## src/rtl/nh_window_gather.sv

```systemverilog
// Raster-stream to 2x2 stride-2 neighborhood gatherer. Buffers one image row and
// emits one packed window per pooling position through a valid/ready output slot.
module nh_window_gather #(
    parameter int unsigned NN_WIDTH   = 8,
    parameter int unsigned IMG_WIDTH  = 28,
    parameter int unsigned IMG_HEIGHT = 28,
    localparam int unsigned NEIGHBORHOOD_SIZE = 4
) (
    input  logic                                  clock,
    input  logic                                  reset,
    input  logic [NN_WIDTH-1:0]                   pix_in,
    input  logic                                  pix_valid,
    output logic                                  pix_ready,
    output logic [NEIGHBORHOOD_SIZE*NN_WIDTH-1:0] nh_out,
    output logic                                  nh_valid,
    input  logic                                  nh_ready,
    output logic                                  nh_last
);

    localparam int unsigned ColW = (IMG_WIDTH > 1) ? $clog2(IMG_WIDTH) : 1;
    localparam int unsigned RowW = (IMG_HEIGHT > 1) ? $clog2(IMG_HEIGHT) : 1;
    localparam logic [ColW-1:0] ColLast = ColW'(IMG_WIDTH - 1);
    localparam logic [RowW-1:0] RowLast = RowW'(IMG_HEIGHT - 1);
    localparam logic [ColW-1:0] ColOne  = ColW'(1);
    localparam logic [RowW-1:0] RowOne  = RowW'(1);

    logic [ColW-1:0]                          col_q, col_d, col_left;
    logic [RowW-1:0]                          row_q, row_d;
    logic [NN_WIDTH-1:0]                      bl_q, bl_d;
    logic [NEIGHBORHOOD_SIZE*NN_WIDTH-1:0]    nh_out_q, nh_out_d;
    logic                                     nh_valid_q, nh_valid_d;
    logic                                     nh_last_q, nh_last_d;
    logic [NN_WIDTH-1:0]                      row_buf_q [IMG_WIDTH];
    logic                                     accept, win_done;

    assign pix_ready = !(nh_valid_q && !nh_ready);
    assign accept    = pix_valid && pix_ready;
    assign win_done  = accept && row_q[0] && col_q[0];
    // Window's left column is always the even neighbour of an odd col.
    assign col_left  = col_q & ~ColOne;

    always_comb begin
        col_d      = col_q;
        row_d      = row_q;
        bl_d       = bl_q;
        nh_out_d   = nh_out_q;
        nh_valid_d = nh_valid_q;
        nh_last_d  = nh_last_q;

        if (accept) begin
            if (col_q == ColLast) begin
                col_d = '0;
                row_d = (row_q == RowLast) ? '0 : row_q + RowOne;
            end else begin
                col_d = col_q + ColOne;
            end
            if (row_q[0] && !col_q[0]) begin
                bl_d = pix_in;
            end
        end

        if (nh_valid_q && nh_ready) begin
            nh_valid_d = 1'b0;
            nh_last_d  = 1'b0;
        end

        // A new window on the consuming edge overrides the clear above.
        if (win_done) begin
            nh_out_d   = {pix_in, bl_q, row_buf_q[col_q], row_buf_q[col_left]};
            nh_valid_d = 1'b1;
            nh_last_d  = (row_q == RowLast) && (col_q == ColLast);
        end
    end

    always_ff @(posedge clock or negedge reset) begin
        if (!reset) begin
            col_q      <= '0;
            row_q      <= '0;
            bl_q       <= '0;
            nh_out_q   <= '0;
            nh_valid_q <= 1'b0;
            nh_last_q  <= 1'b0;
        end else begin
            col_q      <= col_d;
            row_q      <= row_d;
            bl_q       <= bl_d;
            nh_out_q   <= nh_out_d;
            nh_valid_q <= nh_valid_d;
            nh_last_q  <= nh_last_d;
        end
    end

    // Written only on even rows, read only on odd rows: no port conflict.
    always_ff @(posedge clock) begin
        if (accept && !row_q[0]) begin
            row_buf_q[col_q] <= pix_in;
        end
    end

    assign nh_out   = nh_out_q;
    assign nh_valid = nh_valid_q;
    assign nh_last  = nh_last_q;

endmodule

```

## config.mk

```make
export PLATFORM = ihp-sg13g2
export DESIGN_NAME = nh_window_gather
export DESIGN_NICKNAME = d
export VERILOG_FILES = /design/src/rtl/nh_window_gather.sv
export SDC_FILE = /design/constraint.sdc
export NUM_CORES = 1
export LEC_CHECK = 0
export BUFFER_PORTS_ARGS = -buffer_cell sg13g2_buf_2
export CAP_MARGIN = 40
export CORE_ASPECT_RATIO = 0.75
export CORE_MARGIN = 20
export CORE_UTILIZATION = 45
export CTS_CLUSTER_SIZE = 5
export DETAILED_ROUTE_END_ITERATION = 12
export SYNTH_ARGS = -nofsm -noshare
export SYNTH_HDL_FRONTEND = slang
export SYNTH_SLANG_ARGS = --single-unit
```

## constraint.sdc

```tcl
create_clock -name clock -period 1.5 [get_ports clock]
set_clock_uncertainty 0.05 [all_clocks]
set_input_delay 0.075 -clock clock [delete_from_list [all_inputs] [get_ports clock]]
set_output_delay 0.075 -clock clock [all_outputs]
set_load 0.05 [all_outputs]
```

# Yosys cells after proc, flatten, opt, wreduce, memory -nomap -nowiden

Memories as Yosys holds them, arrays and structs flattened. A register that Yosys moved wholly into a read port is not among the register bits.
Cells that the tools add are included.

Memories: 1
RAM bits: 224
Output and inout port bits: 35
Register bits: 52
Input port bits: 12

Memory list:

| memory    | depth | width | read ports | clocked after memory_dff | write ports | line | RTL |
|---|---|---|---|---|---|---|---|
| row_buf_q | 28    | 8     | 2          | 2                        | 1           | 33   | `logic [NN_WIDTH-1:0] row_buf_q [IMG_WIDTH];` |

Mux-type cells: 7
Equality and inequality tests: 2
Add/sub/neg operators: 2
Reduce and logical (&&, ||, !) cells: 17

Operator list:

| kind                  | number |
|---|---|
| $add A5 B1 Y5 const B | 2 |
| $eq A5 B5 Y1 const B  | 2 |
| $mux W5               | 2 |
| $logic_and A1 B1 Y1   | 8 |
| $logic_not A1 Y1      | 6 |
| $mux W1               | 5 |
| $reduce_and A2 Y1     | 2 |
| $reduce_bool A2 Y1    | 1 |

# Depth between registers and ports, before layout

Gate-level depths: netlist of run 1.

Word-level depth: 7
Gate-level depth with buffers: 8
Mapped depth without buffers: 6

# Worst setup path after synthesis of run 1

Ideal clock, no wire load.

Path type: register -> register
Start: register nh_valid_q, in the netlist nh_valid
End: memory row_buf_q[13][0]
Setup time: 122 ps
Arrival: 1294 ps
Required time: 1328 ps
Setup slack: 34 ps
Stages on the path, launching flop included: 9
Buffers on the path: 2
Cells stage by stage: dfrbpq_1 -> nor2b_2 -> inv_2 -> nand3b_1 -> buf_2 -> nor3_2 -> and2_1 -> buf_4 -> mux2_1

Longest elaborated chain between the ends: 6

RTL lines:

| item                          | line | RTL |
|---|---|---|
| from (decl)                   | 31   | `logic nh_valid_q, nh_valid_d;` |
| from (signal assigned)        | 88   | `nh_valid_q <= nh_valid_d;` |
| $logic_and A1 B1 Y1           | 36   | `assign pix_ready = !(nh_valid_q && !nh_ready);` |
| $logic_not A1 Y1              | 36   |  |
| named net pix_ready           | 13   | `output logic pix_ready,` |
| $logic_and A1 B1 Y1           | 37   | `assign accept = pix_valid && pix_ready;` |
| $logic_and A1 B1 Y1           | 95   | `if (accept && !row_q[0]) begin` |
| $mux W1                       | 95   |  |
| $mux W1 (not written as such) | 96   | `row_buf_q[col_q] <= pix_in;` |
| to (decl)                     | 33   |  |

The timed path passes the listed nets, and every way through them passes these cells.

# Final worst setup path of run 1

Start: register col_q[3]
End: memory row_buf_q[14][6]

RTL lines:

| item                   | line | RTL |
|---|---|---|
| from (decl)            | 27   | `logic [ColW-1:0] col_q, col_d, col_left;` |
| from (signal assigned) | 84   | `col_q <= col_d;` |

Straight into the memory's write port.

==> run_results.csv, run 1 <==
group,metric,value,unit
final_layout,final_common_cell,"mux2_1",
floorplanning,initial_core_util,46.4,%
final_layout,fin_nets,1373,
power,ir_drop,11.8,mV
clock_network,clock_latency,0.34,ns
worst_setup_path,worst-path-buf-inv,2,
drt,route.detailed.drc,0,
drt,ant_nets,0,
run,maxCapViolations,0,
yosys,seq_area_frac_synth,57.0,%
yosys,synth_seq_cells,276,
min_path,hold_start,"pix_valid",
floorplanning,placementRows,51,
timing,layout_min_cycle_time,1.46,ns
worst_setup_path,cp_slowest_cell,"nor2b_1",
final_layout,final_cell_mix,"mux2_1 (307), dfrbpq_1 (274), tiehi (224), buf_1 (99), buf_2 (72)",
final_layout,drive_above_1_share,14.6,%
grt,grt_usage,8.82,%
floorplanning,die_y,239,um
floorplanning,taps,0,
power,power_density,1080,nW/um^2
timing,max_slew_margin,82.2,%
worst_setup_path,r2r_cells,6,
clock_network,cts_buffer_depth,3,
final_layout,fill_cells,2480,
place,hpwlAfterDp,37000,um
clock_network,clk_pin_slew,0.02,ns
worst_setup_path,r2r-end,"row_buf_q[14][6]",
grt,grt-ovfl-total,0,
power,power.leakage,1.58,uW
final_layout,stdcell_count,1361,
min_path,min_path_cells,4,
timing,hold_viol_final,0,
yosys,ys_warn_count,1,
grt,grt_pass1_vias,9157,
yosys,synth.avg_cell_area,25.1,sq um
final_layout,n_antenna_cell,0,
grt,grt_pass1_wl,72400,um
worst_setup_path,cp_cell_sequence,"nor2b_1, and2_1, buf_8, and2_1, buf_8, mux2_1",
worst_setup_path,critPathTopFamily,"simple AND/OR/NAND/NOR gates",
place,io_buffer_count,46,
worst_setup_path,critical_path.startpoint,"col_q[3]",
clock_network,root_buffer,"buf_8",
final_layout,seqCellArea,13500,sq um
worst_setup_path,cp.arrival,1.62,ns
timing,fmax,0.684,GHz
timing,drv_fanout,0,
outcome,status,"completed",
worst_setup_path,rrSetupSlack,0.04,ns
clock_network,numClockSinks,276,
yosys,netlist_area,23700,sq um
drt,drt-initial-drc-count,332,
floorplanning,num_io_pins,47,
drt,routed_via_density,5.97,
final_layout,multi_input_area,9190,sq um
timing,whs,0.0368,ns
worst_setup_path,r2r_start,"col_q[3]",
timing,worst_pin_slew,0.447,ns
clock_network,cts_htree_levels,3,
worst_setup_path,crit_path_max_fanout,8,
place,post-place-cells,1275,
final_layout,final_cell_area,29700,sq um
drt,num_vias,8129,
drt,drt-wirelength-per-cell,36.1,um
drt,drtPass1Iterations,4,
place,gp_congestion,0.516,
min_path,hold-path-endpoint,"col_q[0]",
timing,setup_viol_count_final,0,
clock_network,cts_buffers,65,
worst_setup_path,path_class,"flop to flop",
floorplanning,coreArea,51100,sq um
timing,post-route-period-util,97.4,%
drt,routed_wl,49100,um
floorplanning,die_w,305,um
worst_setup_path,worst_setup_path_start_kind,"flop",
clock_network,cts_tree,"built",
min_path,hold_class,"input pin to flop",
worst_setup_path,cp-end-kind,"flop",
worst_setup_path,required,1.66,ns
floorplanning,dieArea,72900,sq um
grt,grt_max_degree,9,
place,dpl_cell_area,26600,sq um
grt,antenna_found_initial,0,
timing,drv_slew,0,
yosys,syn_inst,945,
final_layout,area_delta_synth_final,25.2,%
worst_setup_path,cp_slowest_stage_delay,0.31,ns
yosys,synth_cell_type_count,35,
==> cell usage after synthesis (all sizes together) <==
cell type  instances  area, sq um
nor4               1         21.8
a22oi             21          228
or2                2         18.1
nor3               7         92.5
and3               2         25.4
o21ai             17          154
nor2              13         98.0
mux2             307         5570
xnor2              3         43.5
nand3b             5         63.5
nand2             46          337
buf              100          945
a21oi             11         99.8
nor2b              6         58.1
and4               1         14.5
or4                1         14.5
tiehi              1         7.26
and2              18          163
nand3             13          118
nand2b            13          118
mux4              43         1640
nand4             12          131
inv               14         78.0
xor2               1         14.5
a221oi             6         87.1
a21o               5         63.5
dfrbpq           276        13500
==> sequential cells by signal, summed over array words and instances, names as in the netlist <==
| register | count |
|---|---|
| nh_last | 1 |
| bl_q | 8 |
| row_buf_q | 224 |
| nh_valid | 1 |
| col_q | 5 |
| nh_out | 32 |
| row_q | 5 |
==> metrics by stage <==
step	util, %	worst slack, ns	power, uW	setup TNS, ns
floorplan	-	0.0337	20800	0
global placement	52.1	0.00559	23500	0
detailed placement	52.1	0.00288	23600	0
CTS	57.8	0.00736	32000	0
global route	58.1	-0.00909	33200	-0.0269
finish	58.1	0.0388	32000	0
==> worst min-delay path: stages <==
cell	delay, ns
buf_2	0.07
inv_1	0.07
nor2_1	0.10
xnor2_1	0.06
==> worst max path at each step <==
stage | end | slack (ns) | cells after the start
after floorplan | row_buf_q[13][0] | 0.03 | 8
after CTS | nh_out[1] | 0.007 | 7
after global routing | row_buf_q[9][0] | -0.009 | 9
after global placement | row_buf_q[26][3] | 0.006 | 8
final | row_buf_q[14][6] | 0.04 | 6
after detailed placement | nh_out[3] | 0.003 | 8
==> power by group <==
group          internal, uW  total, uW  switching [uW]
sequential            14000      15200            1170
clock                  5860       8400            2540
combinational          4580       8460            3880
==> repair_timing <==
item                                    4_1_cts  5_1_grt
pin swaps                                     2        4
endpoints found under the setup margin        5      104
hold buffers                                  9        0
gates resized for setup                       1       12
endpoints found under the hold margin        31        0
setup buffers                                 1        9
==> per-layer routing <==
metal   track usage [%]  vias to the layer above  wire length (um)
Metal3             16.6                       89             25300
Metal1                -                     4283                 -
Metal2             18.8                     3757             22900
Metal5                0                        -                 0
Metal4           0.0700                        0               958
==> kinds of logic (layout without fill, tap and decap cells) <==
| logic type | after synthesis | after routing | synth area share, % |
|---|---|---|---|
| buffers and inverters | 114 | 307 | 4.31 |
| XOR/XNOR | 4 | 4 | 0.245 |
| AND/OR/NAND/NOR | 140 | 140 | 5.37 |
| AO/OA/AOI/OAI | 60 | 60 | 2.67 |
| other | 1 | 224 | 0.0306 |
| multiplexers | 350 | 350 | 30.4 |
| flip-flops | 276 | 276 | 57.0 |
==> final cells by class <==
class | count | area share (%)
Timing Repair Buffer | 226 | 8.40
Clock inverter | 1 | 0.0183
Sequential cell | 276 | 45.5
Inverter | 14 | 0.263
Clock buffer | 66 | 9.35
Multi-Input combinational cell | 554 | 30.9
Tie cell | 224 | 5.48
Power figures use the tool's default switching activity.
==> run 2, diff against run 1 <==
SETUP_SLACK_MARGIN = 0.15   (was default)
==> run 2 against run 1 <==
Against the previous run:
- cell count grew 3.1%
- sequential share of layout area shrank 1.1 points
- first-iteration DRC count shrank 8.4%
==> run_results.csv, run 2 (synthesis results as in run 1) <==
group,metric,value,unit
outcome,status,"completed",
min_path,hold_start,"nh_out[3]",
grt,grt_pass1_wl,72900,um
timing,fmax,0.719,GHz
grt,grt_max_degree,9,
place,io_buffer_count,46,
min_path,hold_class,"flop to flop",
power,ir_drop,13.4,mV
final_layout,drive_above_1_share,17.7,%
timing,drv_fanout,0,
grt,grt_usage,8.84,%
drt,routed_wl,49900,um
worst_setup_path,worst_setup_path_start_kind,"flop",
timing,layout_min_cycle_time,1.39,ns
clock_network,cts_buffer_depth,3,
worst_setup_path,cp_slowest_stage_delay,0.23,ns
drt,drt-wirelength-per-cell,35.6,um
timing,hold_viol_final,0,
min_path,hold-path-endpoint,"nh_out[3]",
final_layout,fin_nets,1409,
floorplanning,initial_core_util,46.4,%
worst_setup_path,r2r-end,"nh_out[12]",
clock_network,clock_latency,0.34,ns
power,p_total,32900,uW
final_layout,area_delta_synth_final,28.4,%
timing,drv_slew,0,
grt,grt-ovfl-total,0,
timing,rsz0062_at_grt,"yes",
clock_network,cts_htree_levels,3,
min_path,min_path_cells,2,
final_layout,final_common_cell,"mux2_1",
floorplanning,placementRows,51,
timing,post-route-period-util,92.7,%
drt,ant_nets,0,
worst_setup_path,rrSetupSlack,0.11,ns
grt,grt_pass1_vias,9351,
place,pre_cts_ws,-0.00688,ns
final_layout,n_antenna_cell,0,
worst_setup_path,cp-end-kind,"flop",
worst_setup_path,cp_slowest_cell,"a22oi_1",
final_layout,top_register,"row_buf_q",
timing,worst_pin_slew,0.322,ns
floorplanning,num_io_pins,47,
drt,metal4_length,959,um
floorplanning,die_w,305,um
clock_network,cts_buffers,65,
clock_network,root_buffer,"buf_8",
run,maxCapViolations,0,
worst_setup_path,crit_path_max_fanout,7,
drt,drt-initial-drc-count,304,
drt,wl_metal3,26300,um
worst_setup_path,required,1.67,ns
worst_setup_path,cp_cell_sequence,"buf_16, buf_16, buf_16, mux4_1, a22oi_1, nand3_1, mux2_1",
timing,max_slew_margin,87.2,%
worst_setup_path,r2r_start,"col_q[1]",
grt,antenna_found_initial,0,
floorplanning,taps,0,
drt,num_vias,8515,
worst_setup_path,path_class,"flop to flop",
place,hpwlAfterDp,37400,um
place,gp_congestion,0.509,
drt,drtPass1Iterations,5,
worst_setup_path,r2r_cells,7,
drt,routed_via_density,6.07,
worst_setup_path,path_common_cell,"buf_16",
drt,route.detailed.drc,0,
timing,fin_ws,0.110,ns
drt,dr.max_layer_used,"Metal5",
power,power.leakage,1.54,uW
floorplanning,coreArea,51100,sq um
clock_network,clk_pin_slew,0.02,ns
floorplanning,die_y,239,um
power,power_density,1080,nW/um^2
timing,setup_viol_count_final,0,
final_layout,largest_reg_flops,224,
floorplanning,dieArea,72900,sq um
clock_network,numClockSinks,276,
drt,wl_metal2,22700,um
final_layout,final_cell_mix,"mux2_1 (302), dfrbpq_1 (271), tiehi (224), buf_1 (112), buf_2 (83)",
clock_network,cts_tree,"built",
worst_setup_path,cp.arrival,1.56,ns
[run 2: changes by cell type in the layout (fill, tap and decap cells not counted), sizes merged]
cell	change
buf	+40
dlygate4sd3	+2
[run 2: metal layers]
layer / vias to the layer above / global-route usage, %
Metal1: 4364 / -
Metal3: 136 / 17.1
Metal5: - / 0
Metal4: 2 / 0.0991
Metal2: 4013 / 18.2
[run 2: power by group]
part / internal, uW / switching (uW)
Combinational: 5160 / 4010
Clock: 5910 / 2570
Sequential: 14000 / 1210
Total: 25100 / 7790
[run 2: final cells by class]
| cell class | count | area [sq um] |
|---|---|---|
| clock buffers | 72 | 2820 |
| clock inverters | 1 | 5.44 |
| fillers | 2438 | 20600 |
| inverters | 14 | 81.6 |
| multi-input cells | 554 | 9250 |
| flip-flops and latches | 276 | 13500 |
| tie cells | 224 | 1630 |
| repair buffers | 262 | 3140 |
[run 2: repair_timing]
action                                  4_1_cts  5_1_grt
resized for setup                            27       57
hold endpoints to repair                     40        0
setup buffers                                12       21
endpoints found under the setup margin      170      186
pin swaps                                    11       23
hold buffers                                 11        0
[run 2: metrics by stage]
| stage | cell area [sq um] | hold slack, ns | std cells | TNS [ns] | util, % |
|---|---|---|---|---|---|
| 2_1_floorplan | 25400 | 0.122 | 1168 | 0 | - |
| 3_3_place_gp | 26600 | 0.229 | 1286 | 0 | 52.1 |
| 3_5_place_dp | 26600 | 0.239 | 1286 | -0.00688 | 52.1 |
| 4_1_cts | 29900 | 0.241 | 1382 | 0 | 58.6 |
| 5_1_grt | 30500 | 0.237 | 1403 | 0 | 59.6 |
| 6_report | 30500 | 0.242 | 1403 | 0 | 59.6 |
[run 2: worst max path at each step]
stage / start / end / cells after the start
final: col_q[1] / nh_out[12] / 7
after global routing: col_q[1] / nh_out[12] / 7
after CTS: col_q[1] / nh_out[8] / 8
after detailed placement: col_q[1] / nh_out[8] / 8
after global placement: col_q[1] / nh_out[8] / 8
after floorplan: nh_valid / row_buf_q[21][0] / 8
[run 2: worst max-delay path, delay by kind of cell, from the launching register on]
family / cells / cell delay, ns
buffers and inverters: 3 / 0.26
multiplexers: 2 / 0.35
flip-flops: 1 / 0.22
AO/OA/AOI/OAI: 1 / 0.23
AND/OR/NAND/NOR: 1 / 0.16
==> run 3, diff against run 2 <==
CTS_BUF_LIST = sg13g2_buf_16   (was default)
GPL_ROUTABILITY_DRIVEN = 0   (was default)
PLACE_DENSITY = 0.73   (was default)
==> run 3 against run 2 <==
Against the previous run:
- first-iteration DRC count up 39%
- design area up 1.1%
- worst hold slack worse by 0.20 ns
- count of clock-buffer cells in the layout down 7
- combinational power up 3.5%
- global-route usage about the same
- utilization up 0.64 points
- critical path depth up 1
- largest cell class unchanged
- largest power group unchanged
==> run_results.csv, run 3 (synthesis results as in run 1) <==
group,metric,value,unit
power,ir_drop,25.6,mV
clock_network,cts_tree,"built",
drt,drtPass1Iterations,5,
timing,fmax,0.694,GHz
worst_setup_path,cp-end-kind,"flop",
grt,antenna_found_initial,0,
final_layout,largest_reg_flops,224,
final_layout,n_antenna_cell,0,
final_layout,final_cell_area,30800,sq um
final_layout,fin_util,60.3,%
worst_setup_path,required,1.61,ns
place,dpl_cell_area,26300,sq um
final_layout,top_register,"row_buf_q",
drt,drt-initial-drc-count,423,
power,power_density,1090,nW/um^2
drt,route.detailed.drc,0,
drt,ant_nets,0,
clock_network,cts_buffer_depth,3,
worst_setup_path,path_class,"flop to flop",
final_layout,seqCellArea,13500,sq um
timing,layout_min_cycle_time,1.44,ns
drt,routed_via_density,6.12,
final_layout,final_cell_mix,"mux2_1 (306), dfrbpq_1 (270), tiehi (224), buf_1 (106), buf_2 (78)",
place,hpwlAfterDp,36800,um
floorplanning,die_y,239,um
timing,whs,0.0442,ns
place,post-place-cells,1277,
grt,grt_usage,8.84,%
timing,drv_fanout,0,
min_path,hold_class,"input pin to flop",
run,maxCapViolations,0,
floorplanning,placementRows,51,
drt,routed_wl,50300,um
clock_network,numClockSinks,276,
timing,max_slew_margin,88.7,%
final_layout,fin_nets,1407,
final_layout,area_delta_synth_final,29.8,%
final_layout,multi_input_area,9290,sq um
timing,hold_viol_final,0,
floorplanning,initial_core_util,46.4,%
timing,setup_viol_count_final,0,
floorplanning,coreArea,51100,sq um
floorplanning,taps,0,
timing,rsz0062_at_grt,"yes",
grt,grt_pass1_wl,73200,um
drt,drt-wirelength-per-cell,35.9,um
clock_network,cts_buffers,65,
drt,num_vias,8568,
final_layout,drive_above_1_share,18.8,%
clock_network,cts_htree_levels,3,
clock_network,clk_pin_slew,0.02,ns
floorplanning,dieArea,72900,sq um
timing,post-route-period-util,96.0,%
timing,drv_slew,0,
final_layout,fill_cells,2352,
floorplanning,die_w,305,um
clock_network,root_buffer,"buf_16",
timing,worst_pin_slew,0.284,ns
grt,grt_max_degree,9,
grt,grt_pass1_vias,9269,
power,power.leakage,1.55,uW
floorplanning,num_io_pins,47,
clock_network,clock_latency,0.28,ns
final_layout,stdcell_count,1401,
outcome,status,"completed",
place,io_buffer_count,46,
worst_setup_path,cp.arrival,1.55,ns
worst_setup_path,crit_path_max_fanout,8,
final_layout,final_common_cell,"mux2_1",
grt,grt-ovfl-total,0,
worst_setup_path,worst_setup_path_start_kind,"flop",
==> run 3: final timing paths <==
check                      cells after the start      start              end  slack [ns]
min in group asynchronous                      2      reset         row_q[2]        0.39
max reg2reg                                    8   col_q[1]        nh_out[7]        0.06
max in group asynchronous                      4      reset       nh_out[23]        0.55
min                                            2  pix_in[2]  row_buf_q[2][2]        0.04
min reg2reg                                    2  nh_out[3]        nh_out[3]        0.24
max                                            8   col_q[1]        nh_out[7]        0.06
==> run 3: stage by stage <==
stage / total power, uW / setup slack, ns / TNS (ns)
final: 33600 / 0.0595 / 0
after global routing: 34700 / 0.0355 / 0
after CTS: 32900 / 0.0934 / 0
after detailed placement: 23500 / -0.135 / -0.229
after global placement: 23300 / -0.112 / -0.174
after floorplan: 20900 / 0.154 / 0
==> run 3: critical path: stages (launching register included) <==
cell      delay [ns]
dfrbpq_2        0.22
buf_8           0.11
buf_8           0.08
buf_16          0.07
buf_8           0.08
mux2_1          0.19
a221oi_1        0.20
o21ai_1         0.17
mux2_1          0.15
==> run 3: layout make-up <==
class	instances	share of cell area (%)
Inverter	14	0.265
Clock buffer	65	9.58
Sequential cell	276	44.0
Clock inverter	8	0.159
Timing Repair Buffer	260	10.6
Tie cell	224	5.28
Multi-Input combinational cell	554	30.2
==> run 3: metal layers <==
metal   wire length [um]  up-vias  share of wire (%)  global-route usage (%)
Metal1                 -     4368                  -                       -
Metal2             23900     4051                 48                    18.9
Metal3             25300      145                 50                    16.5
Metal4              1000        4                2.0                  0.0466
Metal5               112        -               0.22                  0.0467
==> run 3: what timing repair did <==
item,4_1_cts,5_1_grt
setup buffers,12,35
endpoints found under the setup margin,194,226
gates resized for setup,63,90
pin swaps,15,21
hold buffers,4,0
endpoints found under the hold margin,12,0
==> run 3: report_power, final <==
part	total [uW]	switching (uW)	internal [uW]
clock	8920	2620	6300
combinational	9490	4170	5320
sequential	15200	1180	14000
total	33600	7970	25600
